===== src/rtl/serial_pattern_tx.sv =====
// Serial pattern transmitter: shifts a selected pattern out MSB-first,
// optionally repeated with zero-filled gaps, as a detector stimulus source.
module serial_pattern_tx #(
    parameter int GAP_CYCLES = 2,
    parameter int CNT_W      = 4
) (
    input  logic             clk,
    input  logic             rst,
    input  logic             req_valid,
    output logic             req_ready,
    input  logic [1:0]       req_sel,
    input  logic [7:0]       req_custom,
    input  logic [CNT_W-1:0] req_rpt,
    output logic             ser_out,
    output logic             ser_en,
    output logic             busy,
    output logic             done
);

    localparam int GAP_W = (GAP_CYCLES > 1) ? $clog2(GAP_CYCLES) : 1;

    typedef enum logic [1:0] {
        IDLE,
        SHIFT,
        GAP,
        DONE
    } state_t;

    state_t state, state_nxt;

    logic [7:0]       sreg, sreg_nxt;
    logic [7:0]       pat_q, pat_nxt;
    logic [2:0]       bit_cnt, bit_nxt;
    logic [2:0]       len_q, len_nxt;
    logic [CNT_W-1:0] rpt_cnt, rpt_nxt;
    logic [GAP_W-1:0] gap_cnt, gap_nxt;
    logic [7:0]       sel_pat;
    logic [2:0]       sel_len;

    // Left-align the requested pattern; length is stored as bits minus one
    always_comb begin
        sel_pat = req_custom;
        sel_len = 3'd7;
        unique case (req_sel)
            2'd0: begin sel_pat = 8'hC0; sel_len = 3'd1; end
            2'd1: begin sel_pat = 8'hA0; sel_len = 3'd2; end
            2'd2: begin sel_pat = 8'hB0; sel_len = 3'd3; end
            2'd3: begin sel_pat = req_custom; sel_len = 3'd7; end
        endcase
    end

    // State register
    always_ff @(posedge clk) begin
        if (rst) state <= IDLE;
        else     state <= state_nxt;
    end

    // Datapath registers: shifter, captured pattern and counters
    always_ff @(posedge clk) begin
        if (rst) begin
            sreg    <= '0;
            pat_q   <= '0;
            bit_cnt <= '0;
            len_q   <= '0;
            rpt_cnt <= '0;
            gap_cnt <= '0;
        end else begin
            sreg    <= sreg_nxt;
            pat_q   <= pat_nxt;
            bit_cnt <= bit_nxt;
            len_q   <= len_nxt;
            rpt_cnt <= rpt_nxt;
            gap_cnt <= gap_nxt;
        end
    end

    // Next-state and datapath update
    always_comb begin
        state_nxt = state;
        sreg_nxt  = sreg;
        pat_nxt   = pat_q;
        bit_nxt   = bit_cnt;
        len_nxt   = len_q;
        rpt_nxt   = rpt_cnt;
        gap_nxt   = gap_cnt;
        unique case (state)
            IDLE: begin
                if (req_valid) begin
                    state_nxt = SHIFT;
                    pat_nxt   = sel_pat;
                    len_nxt   = sel_len;
                    sreg_nxt  = sel_pat;
                    bit_nxt   = sel_len;
                    rpt_nxt   = req_rpt;
                end
            end
            SHIFT: begin
                if (bit_cnt != 3'd0) begin
                    sreg_nxt = {sreg[6:0], 1'b0};
                    bit_nxt  = bit_cnt - 3'd1;
                end else if (rpt_cnt != '0) begin
                    rpt_nxt = rpt_cnt - CNT_W'(1);
                    if (GAP_CYCLES > 0) begin
                        state_nxt = GAP;
                        gap_nxt   = GAP_W'(GAP_CYCLES - 1);
                    end else begin
                        sreg_nxt = pat_q;
                        bit_nxt  = len_q;
                    end
                end else begin
                    state_nxt = DONE;
                end
            end
            GAP: begin
                if (gap_cnt == '0) begin
                    state_nxt = SHIFT;
                    sreg_nxt  = pat_q;
                    bit_nxt   = len_q;
                end else begin
                    gap_nxt = gap_cnt - GAP_W'(1);
                end
            end
            DONE: begin
                state_nxt = IDLE;
            end
        endcase
    end

    assign req_ready = (state == IDLE);
    assign busy      = (state != IDLE);
    assign done      = (state == DONE);
    assign ser_en    = (state == SHIFT);
    assign ser_out   = (state == SHIFT) & sreg[7];

endmodule


===== config.mk =====
export PLATFORM = asap7
export DESIGN_NAME = serial_pattern_tx
export DESIGN_NICKNAME = d
export VERILOG_FILES = /design/src/rtl/serial_pattern_tx.sv
export SDC_FILE = /design/constraint.sdc
export NUM_CORES = 1
export LEC_CHECK = 0
export BUFFER_PORTS_ARGS = -buffer_cell BUFx4_ASAP7_75t_R
export CAP_MARGIN = 20
export CORE_ASPECT_RATIO = 1.5
export CORE_MARGIN = 1.5
export CORE_UTILIZATION = 51
export CORNER = BC
export DETAILED_ROUTE_END_ITERATION = 16
export GPL_TIMING_DRIVEN = 0
export PLACE_DENSITY = 0.73
export SYNTH_ARGS = -nofsm -noshare
export SYNTH_HDL_FRONTEND = slang
export SYNTH_SLANG_ARGS = --single-unit

===== constraint.sdc =====
# times in ps, capacitances in fF
create_clock -name clk -period 440 [get_ports clk]
set_clock_uncertainty 5 [all_clocks]
set_input_delay 22 -clock clk [delete_from_list [all_inputs] [get_ports clk]]
set_output_delay 22 -clock clk [all_outputs]
set_load 5 [all_outputs]

==> impl_metrics.json, run 1 <==
{
  "placedCellCount": 291,
  "ir_worst_vdd_uv": 4730,
  "critPathKind": "reg2out",
  "slowest_delay_ps": 50,
  "numCtsBuffers": 5,
  "maxCapViolCount": 0,
  "synth-seq-cells": 29,
  "final_cells": 299,
  "final_cell_mix": "29 x DFFHQNx1, 22 x NAND2x1, 20 x BUFx2",
  "grt_pass1_vias": 1906,
  "die_h_um": 11.6,
  "final_util_pct": 61.9,
  "crit_buf_inv": 3,
  "grt_max_degree": 11,
  "yosysWarnings": 1,
  "yosys_most_used_dff": "DFFHQNx1",
  "crit_path_start": "state[0]",
  "cts-root-buf": "BUFx2",
  "drt_iter0_markers": 41,
  "ys_async_sr_fraction_pct": 0,
  "min_period_ps": 207,
  "power.density_mw_per_mm2": 13500,
  "slew_headroom_pct": 83.4,
  "insertion_delay_ps": 37,
  "netlist_area_um2": 25.3,
  "gp_routability_congestion": 0.520,
  "routed_wl_um": 550,
  "critPathArrivalTime_ps": 180,
  "fp.dieW_um": 8.75,
  "nets": 254,
  "synth_cells": 210,
  "fin_area_um2": 29.7,
  "hold_path.class": "in2reg",
  "dr.pass1.iters": 3,
  "core_area_um2": 47.9,
  "fmax_mhz": 4820,
  "grt_pass1_wl_um": 896,
  "clockBufferDepth": 2,
  "cts.sinks": 29,
  "htreeDepth": 2,
  "yosysSeqAreaShare_pct": 33.4,
  "r2r-start": "state[0]",
  "final_common_cell": "DFFHQNx1",
  "route.detailed.drc": 0,
  "syn_nets": 227,
  "antenna_cells": 0,
  "fin_crit_sh_pct": 47.1,
  "syn_area_per_cell_um2": 0.120,
  "fin_setup_tns_ps": 0,
  "start_kind": "flip-flop",
  "grt_usage_pct": 6.85,
  "setup_viol_count_final": 0,
  "path_delay_family": "buffers and inverters",
  "worstMarginPinSlew_ps": 53.2,
  "outcome": "completed",
  "holdWs_ps": 10.5,
  "wl_per_cell_um": 1.84,
  "place_area_um2": 29.0,
  "area_delta_synth_final_pct": 17.3,
  "grt-ovfl-total": 0,
  "hpwl_um": 404,
  "layout-drive-gt1-share_pct": 40.5,
  "cts_tree": "built",
  "p_leak_nw": 18.2,
  "std_cell_rows": 31,
  "cts.clk_slew.worst_paths_ps": 20,
  "die_area_um2": 102,
  "ant_nets": 0,
  "ios": 22,
  "hp-start": "req_rpt[3]",
  "end_kind": "output port",
  "port_buffers": 19,
  "vias": 1986,
  "cp_max_fo": 7,
  "cp.required_ps": 413,
  "rsz0062_at_grt": "no",
  "vias_per_cell": 6.64,
  "slew_violations": 0,
  "worstPathCellList": "INVx2 > NAND2x1 > INVx3 > BUFx4",
  "nFillCells": 280,
  "hold_viol": 0,
  "initial_utilization_pct": 52.8,
  "postCtsSetupBuffers": 0,
  "crit_slowest_cell": "DFFHQNx1",
  "synth.distinct_cells": 26
}
cells in the mapped netlist, types with 6 or more instances:
cell | number | area (µm²)
AND3x1 | 7 | 0.612
BUFx2 | 13 | 0.948
OA211x2 | 19 | 2.22
NOR2x1 | 9 | 0.787
INVx1 | 19 | 0.831
AO21x1 | 18 | 1.57
OR2x2 | 6 | 0.525
AND2x2 | 8 | 0.700
AOI21x1 | 7 | 0.816
OA21x2 | 17 | 1.74
OR3x1 | 9 | 0.787
NAND2x1 | 22 | 1.92
DFFHQNx1 | 29 | 8.46
kinds of logic (layout without fill, tap and decap cells):
logic type	count (synthesis)	in the layout	synth area share (%)
simple gates	66	66	23.6
compound gates	78	78	33.9
buf+inv	37	64	9.05
flops	29	29	33.4
routing by layer:
layer	GRT usage, %	vias to the layer above	wire length (µm)
M7	0	-	0
M3	15.4	95	300
M5	1.90	0	14
M6	0	0	0
M1	-	787	-
M2	13.6	1085	198
M4	2.00	19	36
where the power goes:
part,internal [mW],total [mW],switching (mW)
sequential,0.134,0.150,0.0162
clock,0.0236,0.0576,0.0340
combinational,0.0914,0.193,0.102
sequential cells by signal, indices dropped and copies added, names as in the netlist:
signal / count
pat_q: 8
sreg: 8
rpt_cnt: 4
bit_cnt: 3
len_q: 3
state: 2
gap_cnt: 1
path summary, 6_finish.rpt:
| path | cells past startpoint | endpoint | slack, ps |
|---|---|---|---|
| hold / removal | 3 | rpt_cnt[3] | 11 |
| hold reg to reg | 1 | sreg[6] | 36 |
| setup reg to reg | 6 | rpt_cnt[3] | 248 |
| setup / recovery | 4 | ser_en | 233 |
worst reg2reg max path, delay by kind of cell, from the launching register on:
| family | cells | stage delay [ps] |
|---|---|---|
| buffers and inverters | 2 | 57 |
| DFF | 1 | 49 |
| AOI/OAI and AO/OA | 4 | 75 |
through the flow:
| step | power (mW) | setup WS (ps) |
|---|---|---|
| final | 0.401 | 233 |
| after global routing | 0.414 | 225 |
| after CTS | 0.402 | 232 |
| after detailed placement | 0.346 | 246 |
| after global placement | 0.345 | 246 |
| after floorplan | 0.315 | 255 |
timing repair:
action / CTS / global route
hold buffers: 1 / 0
endpoints found under the hold margin: 5 / 0
resized for setup: 0 / 0
area by class of cell:
cell class	instances	area, µm²	area share [%]
inverter	21	0.962	3.24
multi-input combinational	144	14.6	49.0
clock buffer	7	0.554	1.87
buffer	16	1.33	4.47
tap	62	1.81	6.09
timing repair buffer	20	2.01	6.78
sequential	29	8.46	28.5
Note: power is estimated with default switching activity, not from simulation.
==> run 2: changes to the inputs <==
--- a/config.mk
+++ b/config.mk
@@ -5,6 +5,7 @@
 export SDC_FILE = /design/constraint.sdc
 export NUM_CORES = 1
 export LEC_CHECK = 0
+export ABC_AREA = 1
 export BUFFER_PORTS_ARGS = -buffer_cell BUFx4_ASAP7_75t_R
 export CAP_MARGIN = 20
 export CORE_ASPECT_RATIO = 1.5
@@ -13,7 +14,7 @@
 export CORNER = BC
 export DETAILED_ROUTE_END_ITERATION = 16
 export GPL_TIMING_DRIVEN = 0
-export PLACE_DENSITY = 0.73
+export PLACE_DENSITY = 0.75
 export SYNTH_ARGS = -nofsm -noshare
 export SYNTH_HDL_FRONTEND = slang
 export SYNTH_SLANG_ARGS = --single-unit
==> constraint.sdc (replaced) <==
# times in ps, capacitances in fF
create_clock -name clk -period 190 [get_ports clk]
set_clock_uncertainty 5 [all_clocks]
set_input_delay 9.5 -clock clk [delete_from_list [all_inputs] [get_ports clk]]
set_output_delay 9.5 -clock clk [all_outputs]
set_load 5 [all_outputs]
==> run 2 against run 1 <==
  * Non-clock buffer count increased by 12
  * Synthesized cell count rose by 7.1%
  * Global-route usage decreased by 0.63 points
  * Largest cell class unchanged
  * Highest routed layer unchanged
==> impl_metrics.json, run 2 <==
{
  "outcome": "completed",
  "yosys_most_used_dff": "DFFHQNx1",
  "cp_max_fo": 9,
  "die_area_um2": 107,
  "critPathArrivalTime_ps": 204,
  "cts-root-buf": "BUFx2",
  "layout-drive-gt1-share_pct": 30.4,
  "worstPathCellList": "BUFx6f > INVx4 > NAND2x2 > NOR3x1 > NOR2x2 > NAND2x1 > AOI21x1",
  "p_leak_nw": 19.2,
  "seq_area_um2": 8.46,
  "numCtsBuffers": 5,
  "grt_usage_pct": 6.23,
  "synth-seq-cells": 29,
  "ir_worst_vdd_uv": 13000,
  "yosysWarnings": 1,
  "holdWs_ps": 0.585,
  "ios": 22,
  "yosysMostFrequentCell": "INVx1",
  "grt_max_degree": 11,
  "cts.sinks": 29,
  "gp_routability_congestion": 0.513,
  "pwr-share-comb_pct": 46.9,
  "slew_violations": 0,
  "core_area_um2": 50.9,
  "antenna_cells": 0,
  "p_sw_mw": 0.398,
  "synth_top_area_cell": "DFFHQNx1",
  "insertion_delay_ps": 38,
  "grt_pass1_vias": 1926,
  "cts_tree": "built",
  "dr.pass1.iters": 2,
  "reg_top3": "pat_q (8), sreg (8), rpt_cnt (4)",
  "fmax_mhz": 5490,
  "syn_nets": 242,
  "wl_per_cell_um": 1.49,
  "synth.area.top_cells": "DFFHQNx1 31%, NOR2x1 10%, AOI21x1 8.6%",
  "clockBufferDepth": 2,
  "synth_cells": 225,
  "start_kind": "flip-flop",
  "slew_headroom_pct": 84.4,
  "ant_nets": 0,
  "rsz0062_at_grt": "no",
  "final_cells": 334,
  "end_kind": "flip-flop",
  "die_h_um": 11.9,
  "cts.clk_slew.worst_paths_ps": 21,
  "final_cell_mix": "37 x INVx1, 31 x NOR2x1, 29 x DFFHQNx1, 26 x BUFx2",
  "placedCellCount": 308,
  "route.detailed.drc": 0,
  "seqPwrFrac_pct": 34.6,
  "hold_viol": 0,
  "setup_viol_count_final": 0,
  "netlist.area_leader.share_pct": 31.3,
  "netlist_area_um2": 27.0,
  "critPathKind": "reg2reg",
  "routed_wl_um": 498,
  "p_clk_share_pct": 18.5,
  "slowest_delay_ps": 41,
  "grt_pass1_wl_um": 840,
  "crit_slowest_cell": "DFFHQNx1",
  "nFillCells": 310,
  "cp.required_ps": 212,
  "worstMarginPinSlew_ps": 49.9,
  "multi_input_area_um2": 15.6,
  "min_period_ps": 182,
  "fin_crit_sh_pct": 95.9,
  "std_cell_rows": 32,
  "vias": 1899,
  "final_common_cell": "INVx1",
  "fin_setup_tns_ps": 0,
  "power.density_mw_per_mm2": 29600,
  "syn_area_per_cell_um2": 0.120,
  "hpwl_um": 370,
  "initial_utilization_pct": 53.1,
  "synth.distinct_cells": 25,
  "drt_iter0_markers": 19,
  "vias_per_cell": 5.69,
  "yosys-top-cells-count": "37 x INVx1, 31 x NOR2x1, 29 x DFFHQNx1",
  "p_sw_share_pct": 40.6,
  "grt-ovfl-total": 0,
  "area_delta_synth_final_pct": 22.5,
  "port_buffers": 19,
  "ys_async_sr_fraction_pct": 0,
  "final_util_pct": 65.1,
  "htreeDepth": 2,
  "hold_path.class": "in2reg",
  "internal-power_mw": 0.582,
  "fp.dieW_um": 8.94,
  "maxCapViolCount": 0,
  "yosysSeqAreaShare_pct": 31.3,
  "nets": 286
}
## run 2: layer usage
metal  GRT usage, %  wire length, µm
M3             14.7              270
M2             10.8              176
M6                0                0
M4             2.43               34
M5             1.94               16
M7                0                0
## run 2: kinds of logic (layout without fill, tap and decap cells)
kind of cell,count (synthesis),after routing,synth area share [%]
simple gates,67,67,25.3
buf+inv,51,96,10.8
compound gates,76,76,31.4
flops,29,29,31.3
xor+xnor,2,2,1.19
## run 2: what timing repair did
item / in CTS / in global routing
hold endpoints to repair: 13 / 0
resized for setup: 2 / 0
setup buffers: 1 / 0
hold buffers: 17 / 0
endpoints found under the setup margin: 1 / 0
## run 2: per-stage QoR
| step | area, µm² | setup slack, ps | power [mW] |
|---|---|---|---|
| after global routing | 33.1 | 0.834 | 1.01 |
| final | 33.1 | 7.73 | 0.979 |
| after detailed placement | 30.8 | 8.36 | 0.793 |
| after global placement | 30.8 | 9.93 | 0.789 |
| after CTS | 33.1 | 8.64 | 0.983 |
| after floorplan | 27.0 | 15.9 | 0.732 |
## run 2: final cells by class
| type | count | share of cell area, % |
|---|---|---|
| clock buffer | 8 | 2.51 |
| inverter | 40 | 5.55 |
| sequential | 29 | 25.6 |
| tap | 64 | 5.64 |
| multi-input combinational | 145 | 47.2 |
| timing repair buffer | 37 | 10.0 |
| buffer | 11 | 3.44 |
## run 2: path summary, 6_finish.rpt
check,startpoint,slack [ps],cells after the start,end
hold reg to reg,len_q[0],31,1,len_q[0]
setup / recovery,state[0],8,7,rpt_cnt[0]
setup reg to reg,state[0],8,7,rpt_cnt[0]
hold / removal,req_custom[7],0.6,4,pat_q[7]
## run 2: power by group through the flow
stage	Clock, mW	Sequential (mW)	Combinational (mW)
final	0.181	0.339	0.460
after global routing	0.189	0.341	0.481
after CTS	0.182	0.339	0.462
after detailed placement	0	0.348	0.445
after global placement	0	0.347	0.442
after floorplan	0	0.344	0.387
## run 2: worst max-delay path: cells and delay by family (launching register included)
kind / cells / cell delay, ps
flip-flops: 1 / 41
AO/OA/AOI/OAI: 1 / 9
AND/OR/NAND/NOR: 4 / 82
buffers and inverters: 2 / 30
==> run 3: changes to the inputs <==
--- a/config.mk
+++ b/config.mk
@@ -14,7 +14,8 @@
 export CORNER = BC
 export DETAILED_ROUTE_END_ITERATION = 16
 export GPL_TIMING_DRIVEN = 0
-export PLACE_DENSITY = 0.75
+export MAX_ROUTING_LAYER = M5
+export PLACE_DENSITY = 0.72
 export SYNTH_ARGS = -nofsm -noshare
 export SYNTH_HDL_FRONTEND = slang
 export SYNTH_SLANG_ARGS = --single-unit
==> constraint.sdc (replaced) <==
# times in ps, capacitances in fF
create_clock -name clk -period 230 [get_ports clk]
set_clock_uncertainty 5 [all_clocks]
set_input_delay 11.5 -clock clk [delete_from_list [all_inputs] [get_ports clk]]
set_output_delay 11.5 -clock clk [all_outputs]
set_load 5 [all_outputs]
==> run 3 against run 2 <==
  * Final cell count down 2.4%
  * Die area unchanged
  * Count of clock-buffer cells in the layout down 1
  * Sequential power down 18%
  * Via count down 3.1%
  * Utilization down 1.8 points
  * Non-clock buffer count down 7
  * Routed wire length down 1.6%
  * Hold slack better by 1.5 ps
  * Critical endpoint is now ser_en
==> impl_metrics.json, run 3 (same netlist as run 2, synthesis figures left out) <==
{
  "htreeDepth": 2,
  "m3WireLength_um": 266,
  "layout-drive-gt1-share_pct": 28.2,
  "core_area_um2": 50.9,
  "r2r-start": "state[0]",
  "cts-root-buf": "BUFx2",
  "cp_max_fo": 10,
  "initial_utilization_pct": 53.1,
  "seq_area_um2": 8.46,
  "ant_nets": 0,
  "insertion_delay_ps": 36,
  "grt-ovfl-total": 0,
  "nets": 279,
  "numCtsBuffers": 5,
  "fp.dieW_um": 8.94,
  "path_delay_family": "buffers and inverters",
  "route.detailed.drc": 0,
  "seqPwrFrac_pct": 36.8,
  "ir_worst_vdd_uv": 10700,
  "r2r_setup_slack_ps": 47,
  "worstMarginPinSlew_ps": 53.2,
  "routed.top_layer": "M5",
  "wl_per_cell_um": 1.50,
  "multi_input_area_um2": 15.6,
  "grt_max_degree": 11,
  "die_area_um2": 107,
  "hpwl_um": 368,
  "crit_buf_inv": 4,
  "placedCellCount": 308,
  "setup_viol_count_final": 0,
  "cts.sinks": 29,
  "ios": 22,
  "fin_crit_sh_pct": 87.3,
  "final_cell_mix": "37 x INVx1, 31 x NOR2x1, 29 x DFFHQNx1, 21 x BUFx2",
  "holdBufCountCts": 11,
  "min_period_ps": 201,
  "worst_slack_ps": 29.2,
  "slew_headroom_pct": 83.4,
  "worstPathCellList": "BUFx6f > INVx3 > NOR2x2 > BUFx3 > BUFx4",
  "slew_violations": 0,
  "antenna_cells": 0,
  "reg_top3": "pat_q (8), sreg (8), rpt_cnt (4)",
  "vias": 1840,
  "final_cells": 326,
  "hold_path_depth": 4,
  "vias_per_cell": 5.64,
  "place_ws_ps": 46.8,
  "p_clk_share_pct": 14.4,
  "fmax_mhz": 4980,
  "postCtsSetupBuffers": 0,
  "area_delta_synth_final_pct": 19.1,
  "routed_wl_um": 490,
  "final_util_pct": 63.2,
  "p_sw_mw": 0.320,
  "dr.pass1.iters": 2,
  "rsz0062_at_grt": "no",
  "crit_path_start": "state[1]",
  "hold_viol": 0,
  "rr_worst_depth": 7,
  "gp_routability_congestion": 0.536,
  "port_buffers": 19,
  "nFillCells": 306,
  "dr_wl_m4_um": 24,
  "power.density_mw_per_mm2": 23600,
  "clockBufferDepth": 2,
  "end_kind": "output port",
  "r2r-end": "rpt_cnt[2]",
  "critPathArrivalTime_ps": 184,
  "pwr-share-comb_pct": 48.8,
  "std_cell_rows": 32,
  "outcome": "completed",
  "start_kind": "flip-flop",
  "die_h_um": 11.9,
  "hold_path.class": "in2reg",
  "p_sw_share_pct": 42.2,
  "crit_slowest_cell": "DFFHQNx1",
  "slowest_delay_ps": 40,
  "cts_tree": "built",
  "hp-start": "req_valid",
  "internal-power_mw": 0.440,
  "grt_pass1_wl_um": 815,
  "grt_pass1_vias": 1868,
  "cts.clk_slew.worst_paths_ps": 20,
  "cp.required_ps": 214,
  "final_common_cell": "INVx1",
  "fin_setup_tns_ps": 0,
  "hold_end": "rpt_cnt[3]",
  "grt_usage_pct": 7.93,
  "wl_m2_um": 184,
  "maxCapViolCount": 0,
  "drt_iter0_markers": 19,
  "p_leak_nw": 18.5,
  "critPathKind": "reg2out",
  "cts.repair.resized": 0
}
## run 3: worst max-delay path by stage
stage | end | slack [ps] | cells past startpoint
final | ser_en | 29 | 5
after floorplan | len_q[2] | 56 | 7
after global routing | ser_en | 22 | 5
after detailed placement | sreg[2] | 47 | 7
after CTS | ser_en | 30 | 5
after global placement | sreg[2] | 49 | 7
## run 3: worst reg2reg max path, stage delays in order (launching register included)
cell and delay, ps:
DFFHQNx1 41, BUFx6f 19, INVx4 13, NAND2x2 20, NOR3x1 37, NOR2x2 18, NAND2x1 10, AOI21x1 9
## run 3: routing by layer
layer  vias to the layer above  track usage [%]
M4                          11             2.04
M2                         997             11.3
M3                          41             14.1
M5                           0             1.78
M6                           0                -
M7                           -                -
M1                         791                -
## run 3: stage by stage
stage / hold WS (ps) / power, mW / cell area (µm²)
detailed placement: 28.1 / 0.655 / 30.8
floorplan: 13.5 / 0.605 / 27.0
global placement: 27.8 / 0.653 / 30.8
global route: 2.09 / 0.786 / 32.2
CTS: 2.09 / 0.764 / 32.2
finish: 2.05 / 0.760 / 32.2
## run 3: power groups by stage
stage	sequential, mW	combinational [mW]	clock (mW)
floorplan	0.285	0.320	0
global placement	0.287	0.366	0
detailed placement	0.287	0.368	0
CTS	0.280	0.373	0.111
global route	0.282	0.388	0.116
finish	0.279	0.371	0.110
## run 3: cell type report
type                       count  area share (%)
multi-input combinational    145            48.6
sequential                    29            26.3
timing repair buffer          30            8.52
tap                           64            5.80
inverter                      40            5.71
buffer                        11            3.35
clock buffer                   7            1.72
